File: src/rtl/cdb_arbiter.sv
// cdb_arbiter
//   Producer end of the common data bus. Each functional unit drops its
//   completed results into a small private FIFO; a round-robin arbiter
//   moves one FIFO head per cycle onto the registered CDB outputs that feed
//   the reservation stations and the ROB.
//
// Ports
//   clk_in          clock, all state changes on the rising edge
//   rst_in          asynchronous active-low reset
//   flush_in        synchronous clear of all buffered results (mispredict)
//   fu_valid_in     [NUM_FU]       unit k offers a result
//   fu_rob_ix_in    [NUM_FU*3]     ROB index of unit k's result
//   fu_value_in     [NUM_FU*32]    result value of unit k (signed)
//   fu_dest_in      [NUM_FU*32]    destination/target of unit k (signed)
//   fu_stall_out    [NUM_FU]       unit k's FIFO is full
//   cdb_valid_out   CDB carries a result this cycle (one-cycle pulse)
//   cdb_rob_ix_out  broadcast ROB index
//   cdb_value_out   broadcast value
//   cdb_dest_out    broadcast destination/target
//
// Handshake: a result on unit k transfers at a rising edge when
// fu_valid_in[k]=1 and fu_stall_out[k]=0 (stall is the inverted ready) and
// flush_in=0. While stalled the unit must keep the same result presented.
// fu_stall_out depends only on registered FIFO occupancy, never on inputs.
module cdb_arbiter #(
   parameter int NUM_FU     = 3,
   parameter int FIFO_DEPTH = 2
) (
   input  logic                       clk_in,
   input  logic                       rst_in,
   input  logic                       flush_in,
   input  logic [NUM_FU-1:0]          fu_valid_in,
   input  logic [NUM_FU*3-1:0]        fu_rob_ix_in,
   input  logic signed [NUM_FU*32-1:0] fu_value_in,
   input  logic signed [NUM_FU*32-1:0] fu_dest_in,
   output logic [NUM_FU-1:0]          fu_stall_out,
   output logic                       cdb_valid_out,
   output logic [2:0]                 cdb_rob_ix_out,
   output logic signed [31:0]         cdb_value_out,
   output logic signed [31:0]         cdb_dest_out
);

   localparam int PW = $clog2(FIFO_DEPTH);
   localparam int CW = $clog2(FIFO_DEPTH + 1);
   localparam int IW = $clog2(NUM_FU);

   logic [2:0]         mem_rob   [NUM_FU][FIFO_DEPTH];
   logic signed [31:0] mem_value [NUM_FU][FIFO_DEPTH];
   logic signed [31:0] mem_dest  [NUM_FU][FIFO_DEPTH];

   logic [PW-1:0] head  [NUM_FU];
   logic [PW-1:0] tail  [NUM_FU];
   logic [CW-1:0] count [NUM_FU];

   logic [IW-1:0]     rr_ptr;
   logic [IW-1:0]     win_ix;
   logic [IW-1:0]     rr_next;
   logic              win_found;
   logic [NUM_FU-1:0] cand;
   logic [NUM_FU-1:0] full;
   logic [NUM_FU-1:0] push;
   logic [NUM_FU-1:0] pop;

   // Per-unit occupancy decode. A full FIFO refuses a push even if its head
   // pops on the same edge, so the stall never depends on the arbiter.
   always_comb begin
      cand = '0;
      full = '0;
      push = '0;
      for (int k = 0; k < NUM_FU; k++) begin
         cand[k] = (count[k] != '0);
         full[k] = (count[k] == CW'(FIFO_DEPTH));
         push[k] = fu_valid_in[k] && !full[k] && !flush_in;
      end
   end

   assign fu_stall_out = full;

   // Round-robin search starting at rr_ptr; only entries already stored
   // compete, so a result pushed this edge is never broadcast this edge.
   always_comb begin
      logic [IW:0]   sum;
      logic [IW-1:0] idx;
      sum       = '0;
      idx       = '0;
      win_found = 1'b0;
      win_ix    = '0;
      for (int i = 0; i < NUM_FU; i++) begin
         sum = {1'b0, rr_ptr} + (IW+1)'(i);
         if (sum >= (IW+1)'(NUM_FU)) begin
            sum = sum - (IW+1)'(NUM_FU);
         end
         idx = sum[IW-1:0];
         if (!win_found && cand[idx]) begin
            win_found = 1'b1;
            win_ix    = idx;
         end
      end
   end

   always_comb begin
      pop = '0;
      for (int k = 0; k < NUM_FU; k++) begin
         pop[k] = win_found && !flush_in && (win_ix == IW'(k));
      end
      rr_next = (win_ix == IW'(NUM_FU - 1)) ? '0 : win_ix + 1'b1;
   end

   // Result storage carries no reset; occupancy alone decides validity.
   always_ff @(posedge clk_in) begin
      for (int k = 0; k < NUM_FU; k++) begin
         if (push[k]) begin
            mem_rob[k][tail[k]]   <= fu_rob_ix_in[k*3 +: 3];
            mem_value[k][tail[k]] <= fu_value_in[k*32 +: 32];
            mem_dest[k][tail[k]]  <= fu_dest_in[k*32 +: 32];
         end
      end
   end

   always_ff @(posedge clk_in or negedge rst_in) begin
      if (!rst_in) begin
         for (int k = 0; k < NUM_FU; k++) begin
            head[k]  <= '0;
            tail[k]  <= '0;
            count[k] <= '0;
         end
         rr_ptr         <= '0;
         cdb_valid_out  <= 1'b0;
         cdb_rob_ix_out <= '0;
         cdb_value_out  <= '0;
         cdb_dest_out   <= '0;
      end else begin
         cdb_valid_out <= 1'b0;
         if (flush_in) begin
            // Drop everything buffered; rr_ptr and CDB data keep their values.
            for (int k = 0; k < NUM_FU; k++) begin
               head[k]  <= '0;
               tail[k]  <= '0;
               count[k] <= '0;
            end
         end else begin
            for (int k = 0; k < NUM_FU; k++) begin
               if (push[k]) begin
                  tail[k] <= tail[k] + 1'b1;
               end
               if (pop[k]) begin
                  head[k] <= head[k] + 1'b1;
               end
               if (push[k] && !pop[k]) begin
                  count[k] <= count[k] + 1'b1;
               end else if (pop[k] && !push[k]) begin
                  count[k] <= count[k] - 1'b1;
               end
            end
            if (win_found) begin
               cdb_valid_out  <= 1'b1;
               cdb_rob_ix_out <= mem_rob[win_ix][head[win_ix]];
               cdb_value_out  <= mem_value[win_ix][head[win_ix]];
               cdb_dest_out   <= mem_dest[win_ix][head[win_ix]];
               rr_ptr         <= rr_next;
            end
         end
      end
   end

endmodule

File: config.mk
export PLATFORM = ihp-sg13g2
export DESIGN_NAME = cdb_arbiter
export DESIGN_NICKNAME = d
export VERILOG_FILES = /design/src/rtl/cdb_arbiter.sv
export SDC_FILE = /design/constraint.sdc
export NUM_CORES = 1
export LEC_CHECK = 0
export BUFFER_PORTS_ARGS = -buffer_cell sg13g2_buf_2
export CORE_MARGIN = 20
export CORE_UTILIZATION = 63
export CTS_CLUSTER_DIAMETER = 50
export CTS_CLUSTER_SIZE = 8
export DETAILED_ROUTE_END_ITERATION = 8
export PLACE_DENSITY = 0.95
export SYNTH_ARGS = -nofsm -noshare
export SYNTH_HDL_FRONTEND = slang
export SYNTH_SLANG_ARGS = --single-unit
File: constraint.sdc
create_clock -name clk_in -period 4.2 [get_ports clk_in]
set_input_delay 0.21 -clock clk_in [delete_from_list [all_inputs] [get_ports clk_in]]
set_output_delay 0.21 -clock clk_in [all_outputs]
set_load 0.05 [all_outputs]
File: ihp-sg13g2_excerpts/config.mk
# Some lines of ihp-sg13g2/config.mk
# The design's config.mk overrides what is set with ?=.
export DONT_USE_CELLS += \
sg13g2_lgcp_1 \
sg13g2_sighold \
sg13g2_slgcp_1 \
sg13g2_dfrbp_2
export IO_PLACER_V ?= Metal2
export IO_PLACER_H ?= Metal3
export CORE_MARGIN ?= 17.5
export PLACE_DENSITY ?= 0.65
export MIN_ROUTING_LAYER    ?= Metal2
export MAX_ROUTING_LAYER    ?= Metal5
File: ihp-sg13g2_excerpts/tech.lef
# Some lines of ihp-sg13g2/lef/sg13g2_tech.lef
LAYER Metal1
  TYPE ROUTING ;
  DIRECTION HORIZONTAL ;
  PITCH 0.42 ;
  WIDTH 0.16 ;
END Metal1
LAYER Metal2
  TYPE ROUTING ;
  DIRECTION VERTICAL ;
  PITCH 0.48 ;
  WIDTH 0.20 ;
END Metal2
LAYER Metal3
  TYPE ROUTING ;
  DIRECTION HORIZONTAL ;
  PITCH 0.42 ;
  WIDTH 0.20 ;
END Metal3
LAYER Metal4
  TYPE ROUTING ;
  DIRECTION VERTICAL ;
  PITCH 0.48 ;
  WIDTH 0.20 ;
END Metal4
LAYER Metal5
  TYPE ROUTING ;
  DIRECTION HORIZONTAL ;
  PITCH 0.42 ;
  WIDTH 0.20 ;
END Metal5
# Some lines of ihp-sg13g2/lef/sg13g2_stdcell.lef
SITE CoreSite
  CLASS CORE ;
  SIZE 0.48 BY 3.78 ;
END CoreSite
File: ihp-sg13g2_excerpts/setRC.tcl
# Some lines of ihp-sg13g2/setRC.tcl
# kohm/um and pF/um, for estimates until the routed wires are extracted.
set_layer_rc -layer Metal2 -resistance 2.53519E-03 -capacitance 1.69121E-04
set_layer_rc -layer Metal3 -resistance 1.54329E-03 -capacitance 1.82832E-04
set_layer_rc -layer Metal4 -resistance 6.31424E-04 -capacitance 1.66454E-04
set_layer_rc -layer Metal5 -resistance 6.84051E-04 -capacitance 8.57431E-05
set_wire_rc -signal -resistance 2.07259E-03 -capacitance 1.73072E-04
set_wire_rc -clock -resistance 2.48603E-03 -capacitance 1.44812E-04
File: ihp-sg13g2_excerpts/cells.lib
/* An excerpt, not the whole library; the values are those that the flow read. It holds, for a
   selection of cell families, the type with the most total area after synthesis of the first run.
   Some cells of the worst setup path after layout of the first run are included. Delay tables are
   given for some arcs of that path. Further tables are examples, with their first few index points
   only. Other cells, attributes and tables are omitted. */
/* ihp-sg13g2/lib/sg13g2_stdcell_typ_1p20V_25C.lib */
library (sg13g2_stdcell_typ_1p20V_25C) {
  delay_model : table_lookup;
  capacitive_load_unit (1,pf);
  leakage_power_unit : "1pW";
  time_unit : "1ns";
  voltage_unit : "1V";
  nom_temperature : 25;
  nom_voltage : 1.2;
  operating_conditions (sg13g2_stdcell_typ_1p20V_25C) {
    process : 1;
    temperature : 25;
    voltage : 1.2;
  }
  lu_table_template (TIMING_DELAY_7x7ds1) {
    variable_1 : input_net_transition;
    variable_2 : total_output_net_capacitance;
  }
  power_lut_template (passive_POWER_7x1ds1) {
    variable_1 : input_transition_time;
  }
  cell (sg13g2_a221oi_1) {
    area : 14.5152;
    cell_leakage_power : 157.856;
    pin (Y) {
      direction : "output";
      function : "!((A1*A2)+(B1*B2)+C1)";
      max_capacitance : 0.3;
    }
    pin (A1) {
      direction : "input";
      capacitance : 0.00296655;
      rise_capacitance : 0.00294125;
      fall_capacitance : 0.00299185;
    }
    pin (A2) {
      direction : "input";
      capacitance : 0.00300247;
      rise_capacitance : 0.00305076;
      fall_capacitance : 0.00295419;
    }
    pin (B1) {
      direction : "input";
      capacitance : 0.00292453;
      rise_capacitance : 0.00291621;
      fall_capacitance : 0.00293285;
    }
    pin (B2) {
      direction : "input";
      capacitance : 0.00302059;
      rise_capacitance : 0.00308525;
      fall_capacitance : 0.00295594;
    }
    pin (C1) {
      direction : "input";
      capacitance : 0.0028559;
      rise_capacitance : 0.00293337;
      fall_capacitance : 0.00277843;
    }
  }
  cell (sg13g2_buf_1) {
    area : 7.2576;
    pin (X) {
      direction : "output";
      function : "A";
      max_capacitance : 0.3;
      timing () {
        related_pin : "A";
        timing_sense : positive_unate;
        timing_type : combinational;
        cell_rise (TIMING_DELAY_7x7ds1) {
          index_1 ("0.0186, 0.0966, 0.174, 0.3294, 0.6408, 1.263, 2.5074");
          index_2 ("0.001, 0.0234, 0.039, 0.0648, 0.108, 0.18, 0.3");
          values ( \
            "0.0497009, 0.115315, 0.158891, 0.230819, 0.350969, 0.551218, 0.884669", \
            "0.0829743, 0.149228, 0.192875, 0.26469, 0.385024, 0.585176, 0.91895", \
            "0.103788, 0.170779, 0.214343, 0.286279, 0.406452, 0.606907, 0.940268", \
            "0.132908, 0.202704, 0.246186, 0.317797, 0.437829, 0.63809, 0.971759", \
            "0.172056, 0.249008, 0.292117, 0.363637, 0.483223, 0.683356, 1.01661", \
            "0.224761, 0.315172, 0.358203, 0.429152, 0.5489, 0.747993, 1.08054", \
            "0.295565, 0.406667, 0.45348, 0.525325, 0.64542, 0.845755, 1.1786" \
          );
        }
      }
    }
    pin (A) {
      direction : "input";
      capacitance : 0.00226339;
      rise_capacitance : 0.00229273;
      fall_capacitance : 0.00223405;
    }
  }
  cell (sg13g2_dfrbpq_1) {
    area : 48.9888;
    cell_leakage_power : 510.516;
    pin (Q) {
      direction : "output";
      function : "IQ";
      max_capacitance : 0.3;
    }
    pin (CLK) {
      direction : "input";
      capacitance : 0.00276968;
      rise_capacitance : 0.00296935;
      fall_capacitance : 0.00253673;
      internal_power () {
        rise_power (passive_POWER_7x1ds1) {
          index_1 ("0.0186, 0.0966");
          values ( \
            "0.0110468, 0.0106605" \
          );
        }
      }
    }
    pin (D) {
      direction : "input";
      capacitance : 0.00141962;
      rise_capacitance : 0.00140953;
      fall_capacitance : 0.00142972;
    }
    pin (RESET_B) {
      direction : "input";
      capacitance : 0.00508666;
      rise_capacitance : 0.00509659;
      fall_capacitance : 0.00507838;
    }
    ff (IQ,IQN) {
      clear : "RESET_B'";
      clocked_on : "CLK";
      next_state : "D";
    }
  }
  cell (sg13g2_inv_1) {
    area : 5.4432;
    pin (Y) {
      direction : "output";
      function : "!(A)";
      max_capacitance : 0.3;
      timing () {
        related_pin : "A";
        timing_sense : negative_unate;
        timing_type : combinational;
        cell_fall (TIMING_DELAY_7x7ds1) {
          index_1 ("0.0186, 0.0966, 0.174, 0.3294, 0.6408, 1.263, 2.5074");
          index_2 ("0.001, 0.0234, 0.039, 0.0648, 0.108, 0.18, 0.3");
          values ( \
            "0.0198838, 0.0721482, 0.106608, 0.163526, 0.258838, 0.417664, 0.68239", \
            "0.0396842, 0.11785, 0.155482, 0.21366, 0.309006, 0.467732, 0.732414", \
            "0.0504068, 0.151895, 0.196172, 0.259858, 0.357974, 0.517016, 0.781368", \
            "0.0639681, 0.20284, 0.259958, 0.33725, 0.447722, 0.613551, 0.87889", \
            "0.0825663, 0.278092, 0.355484, 0.457674, 0.59548, 0.788178, 1.07181", \
            "0.10692, 0.382434, 0.493138, 0.633677, 0.820791, 1.06594, 1.40599", \
            "0.138582, 0.518518, 0.678865, 0.883179, 1.1421, 1.4823, 1.92415" \
          );
        }
      }
    }
    pin (A) {
      direction : "input";
      capacitance : 0.00286745;
      rise_capacitance : 0.0029192;
      fall_capacitance : 0.00281571;
    }
  }
  cell (sg13g2_mux2_1) {
    area : 18.144;
    cell_leakage_power : 246.339;
    pin (X) {
      direction : "output";
      function : "(!S*A0)+(S*A1)";
      max_capacitance : 0.3;
    }
    pin (A0) {
      direction : "input";
      capacitance : 0.00278055;
      rise_capacitance : 0.00282301;
      fall_capacitance : 0.00273808;
    }
    pin (A1) {
      direction : "input";
      capacitance : 0.00288461;
      rise_capacitance : 0.0029269;
      fall_capacitance : 0.00284232;
    }
    pin (S) {
      direction : "input";
      capacitance : 0.00505031;
      rise_capacitance : 0.00509659;
      fall_capacitance : 0.00500403;
    }
  }
  cell (sg13g2_nor2_1) {
    area : 7.2576;
    cell_leakage_power : 82.9235;
    pin (Y) {
      direction : "output";
      function : "!(A+B)";
      max_capacitance : 0.3;
    }
    pin (A) {
      direction : "input";
      capacitance : 0.00304068;
      rise_capacitance : 0.00301218;
      fall_capacitance : 0.00306918;
    }
    pin (B) {
      direction : "input";
      capacitance : 0.00291906;
      rise_capacitance : 0.00299277;
      fall_capacitance : 0.00284534;
    }
  }
  cell (sg13g2_o21ai_1) {
    area : 9.072;
    cell_leakage_power : 126.64;
    pin (Y) {
      direction : "output";
      function : "!((A1+A2)*B1)";
      max_capacitance : 0.3;
    }
    pin (A1) {
      direction : "input";
      capacitance : 0.00337155;
      rise_capacitance : 0.00346418;
      fall_capacitance : 0.00327892;
    }
    pin (A2) {
      direction : "input";
      capacitance : 0.0033406;
      rise_capacitance : 0.00352754;
      fall_capacitance : 0.00315366;
    }
    pin (B1) {
      direction : "input";
      capacitance : 0.00320963;
      rise_capacitance : 0.00329962;
      fall_capacitance : 0.00311964;
    }
  }
  cell (sg13g2_or2_2) {
    area : 10.8864;
    pin (X) {
      direction : "output";
      function : "(A+B)";
      max_capacitance : 0.6;
      timing () {
        related_pin : "B";
        timing_sense : positive_unate;
        timing_type : combinational;
        cell_rise (TIMING_DELAY_7x7ds1) {
          index_1 ("0.0186, 0.0966, 0.174, 0.3294, 0.6408, 1.263, 2.5074");
          index_2 ("0.001, 0.0468, 0.078, 0.1296, 0.216, 0.36, 0.6");
          values ( \
            "0.0626715, 0.1338, 0.177295, 0.24904, 0.368722, 0.567835, 0.899412", \
            "0.102294, 0.174421, 0.217997, 0.289539, 0.409291, 0.608758, 0.940426", \
            "0.128469, 0.202712, 0.246251, 0.317728, 0.437265, 0.636586, 0.968487", \
            "0.166148, 0.244875, 0.288163, 0.35927, 0.478811, 0.677432, 1.00973", \
            "0.21982, 0.308226, 0.351085, 0.421953, 0.540317, 0.738432, 1.06952", \
            "0.290498, 0.394394, 0.438214, 0.50821, 0.628203, 0.825415, 1.15604", \
            "0.379081, 0.509252, 0.558452, 0.630701, 0.748118, 0.945898, 1.27516" \
          );
        }
      }
    }
    pin (A) {
      direction : "input";
      capacitance : 0.00245609;
      rise_capacitance : 0.00244437;
      fall_capacitance : 0.00246782;
    }
    pin (B) {
      direction : "input";
      capacitance : 0.00228363;
      rise_capacitance : 0.00233603;
      fall_capacitance : 0.00223122;
    }
  }
}
[After elaboration in Yosys (flattened, before gate mapping)]
Memory sizes are Yosys's and may differ from the RTL's.
Cells that the tools add are included.
Storage, ports and cells
  latch bits: 0
  bits of input ports: 207
  flip-flop bits (word level): 82
  memory bits (read-only): 0
  word-level logic and storage cells: 173
  output and inout bits: 71
  RAM bits: 402
  memories: 3
Cells by class
  muxes and demuxes: 66
  bitwise logic cells: 6
  shift-type cells: 0
  multipliers: 0
  reduce and logical (&&, ||, !) cells: 47
  add/sub/neg operators: 18
  div/mod/pow operators: 0
  $lt $le $gt $ge: 14
  equal/unequal tests: 5
Memory list
  mem_dest: words 3, width 64, read ports 1, clocked after memory_dff 0, write ports 3, RTL line 49  | logic signed [31:0] mem_dest [NUM_FU][FIFO_DEPTH];
  mem_value: words 3, width 64, read ports 1, clocked after memory_dff 0, write ports 3, RTL line 48  | logic signed [31:0] mem_value [NUM_FU][FIFO_DEPTH];
  mem_rob: words 3, width 6, read ports 1, clocked after memory_dff 0, write ports 3, RTL line 47  | logic [2:0] mem_rob [NUM_FU][FIFO_DEPTH];
Operators by type and width (number)
  32-bit 2-to-1 mux: 9
  64-bit 2-to-1 mux: 3
  32-bit demux with 1-bit select: 3
  2-bit 2-to-1 mux: 13
  3-bit 2-to-1 mux: 8
  6-bit 2-to-1 mux: 4
  1-bit logical AND: 21
  1-bit 2-to-1 mux: 19
  2-bit nonzero test: 9
  1-bit logical NOT: 12
  2-bit greater-or-equal comparator, second input constant: 5
  3-bit demux with 1-bit select: 3
  2-bit by 3-bit less-than comparator with 1-bit output, second input constant: 3
  3-bit nonzero test: 3
  2-bit by 1-bit adder with 2-bit output, second input constant: 4
  1-bit binary-select mux with 2-bit select: 4
  2-bit == test, second input constant: 4
  1-bit NOT with 2-bit output: 4
  1-bit adder, second input constant: 6
  3-bit by 2-bit greater-or-equal comparator with 1-bit output, second input constant: 2
  2-bit by 1-bit less-than comparator with 1-bit output, second input constant: 3
  2-bit by 1-bit subtractor with 2-bit output, second input constant: 3
  2-bit subtractor, second input constant: 3
  2-bit by 1-bit adder with 3-bit output, second input constant: 1
  7 further kinds: 7

[Longest topological paths before layout]
Gate-level depths: netlist of the first run.
  depth after elaboration: 19
  gate-level depth with buffers: 13
  depth with buffers taken out: 7

[Worst setup path after synthesis of the first run]
OpenSTA, ideal clock, no wires.
  path type: reg2reg
  from: reg count[4] in the netlist's numbering
  to: reg count[3] in the netlist's numbering
  library setup time: 128 ps
  period minus slack after synthesis: 1424 ps
  arrival time: 1296 ps
  cell stages (with the launch flop): 12
  required time: 4072 ps
  buffers on the path: 5
  slack: 2776 ps
  cell sequence: dfrbpq_1 -> buf_16 -> or2_2 -> buf_8 -> a22oi_1 -> buf_8 -> and2_1 -> buf_4 -> buf_8 -> mux2_1 -> mux2_1 -> o21ai_1
Between the ends
  longest elaborated chain between the ends: 16
  elaborated cells on any way between the ends: 26
  classes of those cells: eq/ne (1); mux (14); reduce/logical (11)
Ends and longest elaborated chain
  start, declared: RTL line 53  | logic [CW-1:0] count [NUM_FU];
  start signal, assigned by index: RTL line 150  | count[k] <= count[k] + 1'b1;
  start signal, assigned by index: RTL line 152  | count[k] <= count[k] - 1'b1;
  2-bit nonzero test (*): RTL line 71  | cand[k] = (count[k] != '0);
  1-bit binary-select mux with 2-bit select: RTL line 94  | if (!win_found && cand[idx]) begin
  1-bit 2-to-1 mux (implied by the code): RTL line 94
  1-bit 2-to-1 mux: RTL line 94
  1-bit logical NOT: RTL line 94
  1-bit logical AND: RTL line 94
  1-bit 2-to-1 mux: RTL line 94
  1-bit logical NOT: RTL line 94
  1-bit logical AND: RTL line 94
  2-bit 2-to-1 mux or 1-bit 2-to-1 mux (tied branches): RTL line 94
  2-bit by 1-bit == test with 1-bit output or 1-bit logical AND (tied branches): RTL line 104  | pop[k] = win_found && !flush_in && (win_ix == IW'(k));
  1-bit logical AND (*): RTL line 104
  1-bit logical NOT: RTL line 149  | if (push[k] && !pop[k]) begin
  1-bit logical AND: RTL line 149
  2-bit 2-to-1 mux: RTL line 149
  6-bit 2-to-1 mux: RTL line 134  | if (flush_in) begin
Every way passes the cells marked *; elsewhere a longest branch is shown, timed or not. The select of a mux whose other input is x is not followed.
A chain may end at the register's enable or synchronous reset.

[Final worst setup path of the first run]
  from: reg count[1] in the netlist's numbering
  to: reg cdb_rob_ix_out[0]
Between the ends
  longest elaborated chain between the ends: 18
  elaborated cells on any way between the ends: 27
  classes of those cells: mux (18); bitwise (2); reduce/logical (6); memory (1)
Ends and longest elaborated chain
  2-bit nonzero test (*): RTL line 71
  1-bit binary-select mux with 2-bit select: RTL line 94
  1-bit 2-to-1 mux (implied by the code): RTL line 94
  1-bit 2-to-1 mux: RTL line 94
  1-bit logical NOT: RTL line 94
  1-bit logical AND: RTL line 94
  1-bit 2-to-1 mux: RTL line 94
  1-bit logical NOT: RTL line 94
  1-bit logical AND: RTL line 94
  2-bit 2-to-1 mux: RTL line 94
  2-bit NOT with 3-bit output (implied by the code): RTL line 157  | cdb_rob_ix_out <= mem_rob[win_ix][head[win_ix]];
  1-bit binary-select mux with 2-bit select: RTL line 157
  1-bit 2-to-1 mux (implied by the code) (2 in series): RTL line 157
  1-bit NOT with 2-bit output (implied by the code): RTL line 157
  3-bit 2-to-1 mux (implied by the code) (3 in series): RTL line 157
  end signal, assigned: RTL line 157
  end, declared: RTL line 38  | output logic [2:0] cdb_rob_ix_out,
Marked as above.

[Cells and area after synthesis of the first run, for the excerpt's cell types]
Instances and area
  dfrbpq_1: number 484, area 23710.6 µm²
  mux2_1: number 535, area 9707.0 µm²
  o21ai_1: number 152, area 1378.9 µm²
  nor2_1: number 150, area 1088.6 µm²
  a221oi_1: number 69, area 1001.5 µm²
  buf_1: number 29, area 210.5 µm²
  inv_1: number 11, area 59.9 µm²
  or2_2: number 2, area 21.8 µm²
  types not in the excerpt (27): number 352, area 4641.1 µm²
  total: number 1784, area 41820.0 µm²

[Slew, load and delay along the final worst setup path of the first run]
Loads are pin plus wire capacitance. Wire resistance can move a delay away from a plain table lookup.
Launch
  path type: reg2reg
  clock arrival at the launching flip-flop: 0.4039 ns
Arcs
  dfrbpq_1: arc CLK to Q, edge in and out rise to rise, input wire delay 0.0000 ns, input transition 0.0244 ns, fanout 4, output load 0.0160 pF, cell delay 0.2029 ns, output arrival 0.6068 ns
  buf_1: arc A to X, edge in and out rise to rise, input wire delay 0.0002 ns, input transition 0.0733 ns, fanout 6, output load 0.0338 pF, cell delay 0.1678 ns, output arrival 0.7747 ns
  inv_1: arc A to Y, edge in and out rise to fall, input wire delay 0.0005 ns, input transition 0.1432 ns, fanout 4, output load 0.0233 pF, cell delay 0.1374 ns, output arrival 0.9126 ns
  a221oi_1: arc A2 to Y, edge in and out fall to rise, input wire delay 0.0006 ns, input transition 0.0993 ns, fanout 7, output load 0.0387 pF, cell delay 0.4846 ns, output arrival 1.3978 ns
  or2_2: arc B to X, edge in and out rise to rise, input wire delay 0.0012 ns, input transition 0.5307 ns, fanout 7, output load 0.0623 pF, cell delay 0.3067 ns, output arrival 1.7057 ns
  buf_1: arc A to X, edge in and out rise to rise, input wire delay 0.0008 ns, input transition 0.1387 ns, fanout 7, output load 0.0512 pF, cell delay 0.2379 ns, output arrival 1.9444 ns
  buf_1: arc A to X, edge in and out rise to rise, input wire delay 0.0014 ns, input transition 0.2134 ns, fanout 7, output load 0.0346 pF, cell delay 0.2098 ns, output arrival 2.1556 ns
  buf_1: arc A to X, edge in and out rise to rise, input wire delay 0.0004 ns, input transition 0.1473 ns, fanout 8, output load 0.0506 pF, cell delay 0.2381 ns, output arrival 2.3941 ns
  buf_1: arc A to X, edge in and out rise to rise, input wire delay 0.0018 ns, input transition 0.2111 ns, fanout 8, output load 0.0430 pF, cell delay 0.2325 ns, output arrival 2.6284 ns
  nor2_1: arc B to Y, edge in and out rise to fall, input wire delay 0.0010 ns, input transition 0.1809 ns, fanout 1, output load 0.0110 pF, cell delay 0.1003 ns, output arrival 2.7297 ns
  mux2_1: arc A1 to X, edge in and out fall to fall, input wire delay 0.0002 ns, input transition 0.0711 ns, fanout 1, output load 0.0073 pF, cell delay 0.1394 ns, output arrival 2.8693 ns
  o21ai_1: arc A1 to Y, edge in and out fall to rise, input wire delay 0.0001 ns, input transition 0.0465 ns, fanout 1, output load 0.0085 pF, cell delay 0.1299 ns, output arrival 2.9993 ns
At the end point
  arrival time: 2.9994 ns
  required time: 4.4659 ns
  slack: 1.4665 ns

==> run_results.csv, run 1 <==
group,metric,value,unit
clock_tree,post-cts-setup-buffers,0,
detailed_routing,drt_first_pass_iters,7,
global_routing,grt_max_degree,17,
detailed_routing,drt-initial-drc-count,2143,
global_routing,grt_pass1_wl,162,mm
yosys,synth_top_area_share,56.7,%
detailed_routing,metal4WireLength,14.1,mm
critical_path,r2r_cells,11,
detailed_routing,drtAntennaViolNets,0,
hold_path,hold_depth,2,
sta,finalSetupTns,0,ns
clock_tree,path_clk_slew,0.03,ns
yosys,synth_common_cells,"mux2_1, dfrbpq_1, o21ai_1",
floorplanning,taps,0,
status,violations,"max-fanout violations",
sta,max_slew_margin,62.2,%
global_routing,grt_use_total,16.0,%
floorplanning,die_y,298,µm
cells_and_area,diodes,0,
clock_tree,cts_sinks,484,
sta,slew_viol_final,0,
floorplanning,dieArea,88600,µm²
sta,clock.fmax,0.366,GHz
detailed_routing,wl_per_cell,40.5,µm
floorplanning,core_area,65200,µm²
yosys,yosysUniqueCellTypes,35,
critical_path,worstPathRequired,4.47,ns
critical_path,path_class,"flop to flop",
critical_path,crit_arrival,3.00,ns
critical_path,critPathCaptureType,"flop",
detailed_routing,vias,19700,
placement,portBuffers,277,
floorplanning,start_util,64.2,%
floorplanning,io_pins,278,
hold_path,min_path_type,"input pin to flop",
clock_tree,cts_tree,"done",
yosys,ys_seq_area_share,56.7,%
status,status,"finished with violations",
clock_tree,clk_latency,0.42,ns
placement,hpwl,68.1,mm
global_routing,overflow,0,
cells_and_area,nets,2986,
yosys,syn_area,41800,µm²
critical_path,rrSetupSlack,1.47,ns
clock_tree,clockRootBuffer,"buf_8",
critical_path,critPathMaxFanout,8,
placement,place_area,46200,µm²
pwr,p_per_area,403,nW/µm²
cells_and_area,area_growth,29.6,%
detailed_routing,drc,0,
floorplanning,rows,67,
yosys,syn_avg_cell_area,23.4,µm²
pwr,power,21.8,mW
critical_path,critPathLaunchType,"flop",
yosys,synth_seq_cells,484,
clock_tree,cts_buffers,85,
cells_and_area,final_core_util,83.2,%
global_routing,first_global_vias,19300,
sta,worstMarginPinSlew,0.949,ns
sta,min_period_over_period,65.1,%
yosys,ys_top_cells_by_area,"dfrbpq_1, mux2_1, o21ai_1",
yosys,synth_top_flop_cell,"dfrbpq_1",
sta,hold_viol_final,0,
sta,rsz0062_at_grt,"false",
job,max-cap-violations,0,
pwr,leakage,1260,nW
detailed_routing,viasPerCell,6.99,
yosys,syn_inst,1784,
sta,skew,0.0139,ns
sta,setup_viol,0,
clock_tree,clk_path_buf_depth,3,
detailed_routing,wl,114,mm
global_routing,antenna_found_initial,0,
yosys,synth_top_area_cell,"dfrbpq_1",
pwr,ir_worst_vdd,0.00675,V
floorplanning,fp.dieW,298,µm
sta,drv_fanout,1,
yosys,synth_most_common_cell,"mux2_1",
detailed_routing,metal3_length,42.4,mm
sta,min_period,2.73,ns
clock_tree,htreeDepth,4,
detailed_routing,drt-metal2-wl,56.7,mm
cells_and_area,design_area,54200,µm²
placement,gp_congestion,0.543,
cells_and_area,final_layout_size_suffix_gt1_share,14.3,%
yosys,yosysWarnings,4,
## sequential cells by signal, indices dropped and copies added (netlist names)
signal	cells
mem_dest	192
mem_value	192
cdb_dest_out	32
cdb_value_out	32
mem_rob	18
count	6
cdb_rob_ix_out	3
head	3
tail	3
rr_ptr	2
cdb_valid_out	1
## critical path, stage by stage (launching register included)
cell	delay, ns
dfrbpq_1	0.20
buf_1	0.17
inv_1	0.14
a221oi_1	0.48
or2_2	0.31
buf_1	0.24
buf_1	0.21
buf_1	0.24
buf_1	0.23
nor2_1	0.10
mux2_1	0.14
o21ai_1	0.13
## cell usage in the layout (no fill, tap or decap), types with 2 or more instances in the layout
master           n
buf_8            4
inv_1           20
or2_1            6
and2_1          71
dfrbpq_1       484
buf_1          195
buf_2          280
nor2_1         150
inv_2            6
o21ai_1        152
a22oi_1          3
or3_1            3
inv_4            4
nor2b_1          3
nand2_2          2
and4_1          67
nand3_1          6
or2_2            2
mux2_1         535
nand2_1          9
nor3_1           7
buf_16          99
xnor2_1          3
nand4_1          6
tiehi          402
a221oi_1        69
xor2_1           3
a21o_1           5
nand3b_1         4
dlygate4sd3_1  198
a21oi_2          2
a21oi_1          7
nand2b_1         3
## what timing repair did
item                                   4_1_cts  5_1_grt
hold buffers                               185       13
endpoints found under the hold margin      346       19
resized for setup                            0        0
setup endpoints to repair                    0        0
## cell families after synthesis
family                 after synthesis  share of synthesized area, %
AO/OA/AOI/OAI                      238                          6.14
flip-flops                         484                          56.7
multiplexers                       535                          23.2
XOR/XNOR                             6                         0.208
AND/OR/NAND/NOR                    342                          7.72
other                                1                        0.0174
buffers and inverters              178                          6.00
## final timing paths
kind                           startpoint                 to
max                              count[1]  cdb_rob_ix_out[0]
min                        fu_dest_in[22]    mem_dest[0][54]
max reg2reg                      count[1]  cdb_rob_ix_out[0]
min reg2reg                       head[1]            head[1]
max in group asynchronous          rst_in  cdb_value_out[15]
min in group asynchronous          rst_in   cdb_dest_out[16]
## stage by stage
stage / std cells / worst slack [ns] / hold slack, ns
3_3_place_gp: 2494 / 1.89 / 0.289
5_1_grt: 2813 / 1.39 / 0.000798
3_5_place_dp: 2494 / 1.78 / 0.293
6_report: 2813 / 1.47 / 0.0240
2_1_floorplan: 2185 / 2.78 / 0.272
4_1_cts: 2800 / 1.67 / 0.000567
## final cells by class
class / instances / area (µm²)
fill: 1786 / 11000
clock buffer: 103 / 4580
clock inverter: 18 / 129
sequential: 484 / 23700
tie: 402 / 2920
timing repair buffer: 673 / 7190
multi-input combinational: 1121 / 15600
inverter: 12 / 67.1
## where the power goes
group | switching (mW) | internal, mW
combinational | 3.63 | 2.79
sequential | 1.00 | 9.25
clock | 1.67 | 3.51
total | 6.30 | 15.5
## metal layers
metal   up-vias  global-route usage, %  share of wire (%)
Metal4       88                   3.57                 12
Metal5        -                  0.193               0.68
Metal3     1566                   21.1                 37
Metal1     8446                      -                  -
Metal2     9558                   41.7                 50
No activity file was read; power rests on OpenSTA's default activity.
==> run 2, diff against run 1 <==
--- a/config.mk
+++ b/config.mk
@@ -7,11 +7,11 @@
 export LEC_CHECK = 0
 export BUFFER_PORTS_ARGS = -buffer_cell sg13g2_buf_2
 export CORE_MARGIN = 20
-export CORE_UTILIZATION = 63
+export CORE_UTILIZATION = 58
 export CTS_CLUSTER_DIAMETER = 50
 export CTS_CLUSTER_SIZE = 8
 export DETAILED_ROUTE_END_ITERATION = 8
-export PLACE_DENSITY = 0.95
+export PLACE_DENSITY = 0.91
 export SYNTH_ARGS = -nofsm -noshare
 export SYNTH_HDL_FRONTEND = slang
 export SYNTH_SLANG_ARGS = --single-unit
==> constraint.sdc (replaced) <==
create_clock -name clk_in -period 2.6 [get_ports clk_in]
set_input_delay 0.13 -clock clk_in [delete_from_list [all_inputs] [get_ports clk_in]]
set_output_delay 0.13 -clock clk_in [all_outputs]
set_load 0.05 [all_outputs]
==> run 2 against run 1 <==
The run still ends with max-fanout violations unresolved. Critical path depth fell by 4. Highest routed layer unchanged. Fmax rose by 30%. Via count fell by 5.4%. Critical endpoint is now cdb_value_out[17]. Sequential power rose by 62%. Routed wire length fell by 6.7%.
==> run_results.csv, run 2 (synthesis gave the netlist of run 1 again) <==
group,metric,value,unit
status,status,"finished with violations",
status,violations,"max-fanout violations",
pwr,clockPowerShare,23.9,%
sta,min_period_over_period,80.7,%
pwr,power,35.0,mW
critical_path,critPathCaptureType,"flop",
floorplanning,core_area,71000,µm²
sta,worstMarginPinSlew,0.617,ns
critical_path,worstPathRequired,2.85,ns
pwr,leakage,1580,nW
cells_and_area,final_cell_mix,"mux2_1, dfrbpq_1, tiehi",
pwr,p_per_area,639,nW/µm²
cells_and_area,multi_input_area,15600,µm²
detailed_routing,drt-initial-drc-count,1618,
detailed_routing,drt_first_pass_iters,5,
sta,skew,0.0104,ns
detailed_routing,wl_per_cell,37.2,µm
cells_and_area,regArea,23700,µm²
sta,finalWorstSetupSlack,0.501,ns
sta,min_period,2.10,ns
detailed_routing,viasPerCell,6.51,
cells_and_area,final_core_util,77.0,%
floorplanning,die_y,309,µm
cells_and_area,stdcell_count,2860,
global_routing,grt_max_degree,17,
floorplanning,start_util,58.9,%
pwr,power_frac_seq,47.1,%
clock_tree,htreeDepth,4,
sta,setup_viol,0,
clock_tree,clk_path_buf_depth,3,
placement,hpwl,69.2,mm
cells_and_area,fillers,2349,
sta,finalSetupTns,0,ns
placement,gp_congestion,0.528,
critical_path,crit_slowest_cell,"a221oi_1",
hold_path,min_path_type,"input pin to flop",
pwr,ir_worst_vdd,0.0146,V
global_routing,grt_use_total,14.5,%
detailed_routing,vias,18600,
clock_tree,cts_buffers,87,
pwr,power.internal,25.3,mW
clock_tree,clk_latency,0.41,ns
detailed_routing,drtAntennaViolNets,0,
sta,rsz0062_at_grt,"false",
clock_tree,cts_tree,"done",
global_routing,overflow,0,
critical_path,critPathMaxFanout,8,
critical_path,path_class,"flop to flop",
placement,preCtsSetupSlack,0.628,ns
sta,hold_viol_final,0,
clock_tree,path_clk_slew,0.03,ns
cells_and_area,design_area,54700,µm²
placement,place_inst,2524,
clock_tree,cts.repair.resized,0,
cells_and_area,nets,3026,
cells_and_area,area_growth,30.8,%
sta,clock.fmax,0.476,GHz
job,max-cap-violations,0,
critical_path,critPathLaunchType,"flop",
sta,slew_viol_final,0,
pwr,power.switching,9.70,mW
cells_and_area,layout_commonest_cell,"mux2_1",
cells_and_area,diodes,0,
detailed_routing,wl,106,mm
global_routing,antenna_found_initial,0,
placement,portBuffers,277,
floorplanning,dieArea,95200,µm²
floorplanning,taps,0,
critical_path,cp_common_cell,"o21ai_1",
sta,hold_slack,0.285,ns
pwr,combPwrFrac,28.9,%
placement,place_area,46500,µm²
critical_path,path_cells,"or2_2, o21ai_1, a221oi_1, buf_1, buf_1, o21ai_1, o21ai_1",
sta,max_slew_margin,75.4,%
global_routing,grt_pass1_wl,157,mm
global_routing,first_global_vias,19100,
floorplanning,rows,70,
sta,drv_fanout,1,
critical_path,cpPeakStageDelay,0.52,ns
floorplanning,io_pins,278,
cells_and_area,final_layout_size_suffix_gt1_share,14.9,%
clock_tree,clockRootBuffer,"buf_8",
pwr,swShare,27.7,%
detailed_routing,drc,0,
critical_path,crit_arrival,2.35,ns
clock_tree,cts_sinks,484,
floorplanning,fp.dieW,309,µm
-- run 2: changes by cell type in the layout (fill, tap and decap cells not counted), sizes merged --
| cell | before | now |
|---|---|---|
| dlygate4sd3 | 198 | 206 |
| inv | 30 | 36 |
| buf | 578 | 611 |
-- run 2: final timing paths --
kind,start,to,slack [ns],cells after the start
min in group asynchronous,rst_in,cdb_dest_out[16],0.36,2
worst min-delay path,fu_value_in[72],mem_value[2][40],0.29,3
worst min register to register,head[1],head[1],0.31,1
worst max register to register,count[5],cdb_value_out[17],0.50,7
worst max-delay path,count[5],cdb_value_out[17],0.50,7
max in group asynchronous,rst_in,cdb_rob_ix_out[0],1.52,4
-- run 2: worst max-delay path: cells and delay by family, from the launching register on --
kind            cells  cell delay (ns)
compound gates      4             0.89
buf+inv             2             0.65
flops               1             0.24
simple gates        1             0.16
-- run 2: final cells by class --
cell class	instances	area share [%]
Multi-Input combinational cell	1121	28.5
Inverter	12	0.123
Timing Repair Buffer	711	13.9
Tie cell	402	5.34
Clock buffer	106	8.47
Sequential cell	484	43.4
Clock inverter	24	0.302
-- run 2: what timing repair did --
action	in CTS	in global routing
hold buffers	206	0
hold endpoints to repair	409	0
setup buffers	0	0
-- run 2: routing by layer --
metal	share of wire, %	wire length (µm)	vias up	GRT usage, %
Metal1	-	-	8520	-
Metal2	53	56200	9011	38.5
Metal3	38	40900	1055	19.7
Metal4	8.5	9080	20	1.85
Metal5	0.15	155	-	0.0579
-- run 2: power groups by stage --
stage | Clock, mW | Sequential (mW) | Combinational [mW]
after floorplan | 0 | 16.5 | 7.18
after global placement | 0 | 16.2 | 8.92
after detailed placement | 0 | 16.4 | 9.26
after CTS | 8.28 | 16.4 | 9.71
after global routing | 8.66 | 16.7 | 10.8
final | 8.37 | 16.5 | 10.1
==> run 3, diff against run 2 <==
--- a/config.mk
+++ b/config.mk
@@ -7,11 +7,11 @@
 export LEC_CHECK = 0
 export BUFFER_PORTS_ARGS = -buffer_cell sg13g2_buf_2
 export CORE_MARGIN = 20
-export CORE_UTILIZATION = 58
+export CORE_UTILIZATION = 53
 export CTS_CLUSTER_DIAMETER = 50
 export CTS_CLUSTER_SIZE = 8
 export DETAILED_ROUTE_END_ITERATION = 8
-export PLACE_DENSITY = 0.91
+export PLACE_DENSITY = 0.88
 export SYNTH_ARGS = -nofsm -noshare
 export SYNTH_HDL_FRONTEND = slang
 export SYNTH_SLANG_ARGS = --single-unit
==> constraint.sdc (replaced) <==
create_clock -name clk_in -period 1.8 [get_ports clk_in]
set_input_delay 0.09 -clock clk_in [delete_from_list [all_inputs] [get_ports clk_in]]
set_output_delay 0.09 -clock clk_in [all_outputs]
set_load 0.05 [all_outputs]
==> run 3 against run 2 <==
First-iteration DRC count down 5.9%. Count of clock-buffer cells in the layout up 10. Register-to-register slack worse by 0.47 ns. Largest power group unchanged. Via count down 1.8%. Cell count up 1.7%. Critical path type unchanged. Routed wire length down 1.6%. Sequential share of layout area down 0.79 points. Worst setup slack worse by 0.47 ns. Sequential cell count unchanged. Die area up 8.2%. Highest routed layer unchanged. The run still ends with max-fanout violations unresolved. Total power up 48%.
==> run_results.csv, run 3 (synthesis gave the netlist of run 1 again) <==
group,metric,value,unit
detailed_routing,drt-initial-drc-count,1523,
placement,gp_congestion,0.528,
clock_tree,cts_tree,"done",
status,violations,"max-fanout violations",
critical_path,critPathLaunchType,"flop",
detailed_routing,vias,18300,
sta,hold_viol_final,0,
detailed_routing,wl,105,mm
clock_tree,clk_latency,0.33,ns
placement,portBuffers,277,
floorplanning,taps,0,
cells_and_area,final_core_util,72.0,%
clock_tree,clk_path_buf_depth,3,
global_routing,grt_max_degree,17,
pwr,p_per_area,927,nW/µm²
global_routing,first_global_vias,18800,
detailed_routing,drc,0,
sta,worstMarginPinSlew,0.475,ns
job,max-cap-violations,0,
detailed_routing,drtAntennaViolNets,0,
detailed_routing,wl_per_cell,36.0,µm
cells_and_area,diodes,0,
floorplanning,start_util,54.1,%
critical_path,critPathCaptureType,"flop",
floorplanning,rows,73,
cells_and_area,final_cell_mix,"mux2_1, dfrbpq_1, tiehi",
detailed_routing,viasPerCell,6.28,
pwr,leakage,1930,nW
critical_path,worstPathRequired,1.97,ns
global_routing,antenna_found_initial,0,
hold_path,min_path_type,"input pin to async pin",
sta,setup_viol,0,
sta,min_period,1.77,ns
global_routing,grt_use_total,13.0,%
cells_and_area,area_growth,33.2,%
floorplanning,core_area,77400,µm²
floorplanning,fp.dieW,321,µm
sta,min_period_over_period,98.4,%
floorplanning,die_y,321,µm
global_routing,grt_pass1_wl,152,mm
pwr,power,51.6,mW
critical_path,critPathMaxFanout,7,
sta,finalSetupTns,0,ns
clock_tree,cts_sinks,484,
critical_path,crit_arrival,1.94,ns
clock_tree,clockRootBuffer,"buf_16",
clock_tree,cts_buffers,93,
sta,slew_viol_final,0,
global_routing,overflow,0,
detailed_routing,drt_first_pass_iters,5,
cells_and_area,layout_commonest_cell,"mux2_1",
sta,max_slew_margin,81.1,%
sta,skew,0.0119,ns
pwr,ir_worst_vdd,0.0172,V
cells_and_area,nets,3067,
floorplanning,io_pins,278,
clock_tree,path_clk_slew,0.03,ns
sta,clock.fmax,0.565,GHz
sta,drv_fanout,1,
cells_and_area,final_layout_size_suffix_gt1_share,17.7,%
floorplanning,dieArea,103000,µm²
status,status,"finished with violations",
sta,hold_slack,0.0698,ns
clock_tree,htreeDepth,4,
critical_path,path_class,"flop to flop",
placement,hpwl,70.9,mm
==> run 3: stage by stage <==
stage                     worst slack (ns)  cells  cell area [µm²]
final                               0.0293   2909            55700
after global routing               -0.0629   2909            55700
after CTS                           0.0234   2902            55500
after detailed placement            0.0657   2554            47100
after global placement              0.0892   2554            47100
after floorplan                      0.376   2185            44700
==> run 3: area by class of cell <==
type / count / area [µm²]
tie cells: 402 / 2920
multi-input cells: 1121 / 15600
clock buffers: 116 / 4940
clock inverters: 28 / 207
fillers: 2843 / 21600
inverters: 12 / 67.1
flip-flops and latches: 484 / 23700
repair buffers: 746 / 8250
==> run 3: worst max-delay path, cell delays in order, from the launching register on <==
cell	delay (ns)
dfrbpq_1	0.21
buf_1	0.14
nor4_1	0.36
a21o_1	0.26
buf_1	0.23
buf_1	0.20
a221oi_1	0.12
o21ai_1	0.10
==> run 3: repair_timing <==
item	in CTS	in global routing
endpoints found under the hold margin	402	2
setup buffers	2	6
resized for setup	0	36
hold buffers	202	1
pin swaps	1	6
setup endpoints to repair	1	116
==> run 3: report_power, final <==
part | internal (mW) | switching (mW) | total, mW
combinational | 7.19 | 7.96 | 15.1
clock | 8.82 | 3.91 | 12.7
sequential | 21.6 | 2.17 | 23.8
total | 37.6 | 14.0 | 51.6
==> run 3: path summary, 6_finish.rpt <==
kind / to / startpoint / slack [ns] / depth (start not counted)
setup / recovery: cdb_value_out[11] / count[4] / 0.03 / 7
hold / removal: cdb_value_out[18] / rst_in / 0.07 / 1
setup reg to reg: cdb_value_out[11] / count[4] / 0.03 / 7
hold reg to reg: head[2] / head[2] / 0.31 / 1
max in group asynchronous: cdb_dest_out[23] / rst_in / 1.12 / 3
min in group clk_in: count[5] / fu_valid_in[0] / 0.09 / 3
==> run 3: routing by layer <==
metal   vias to the layer above  GRT usage (%)  wire (µm)
Metal1                     8624              -          -
Metal5                        -              0        225
Metal3                      949           17.5      39400
Metal4                       27           2.09       9080
Metal2                     8677           34.7      56000
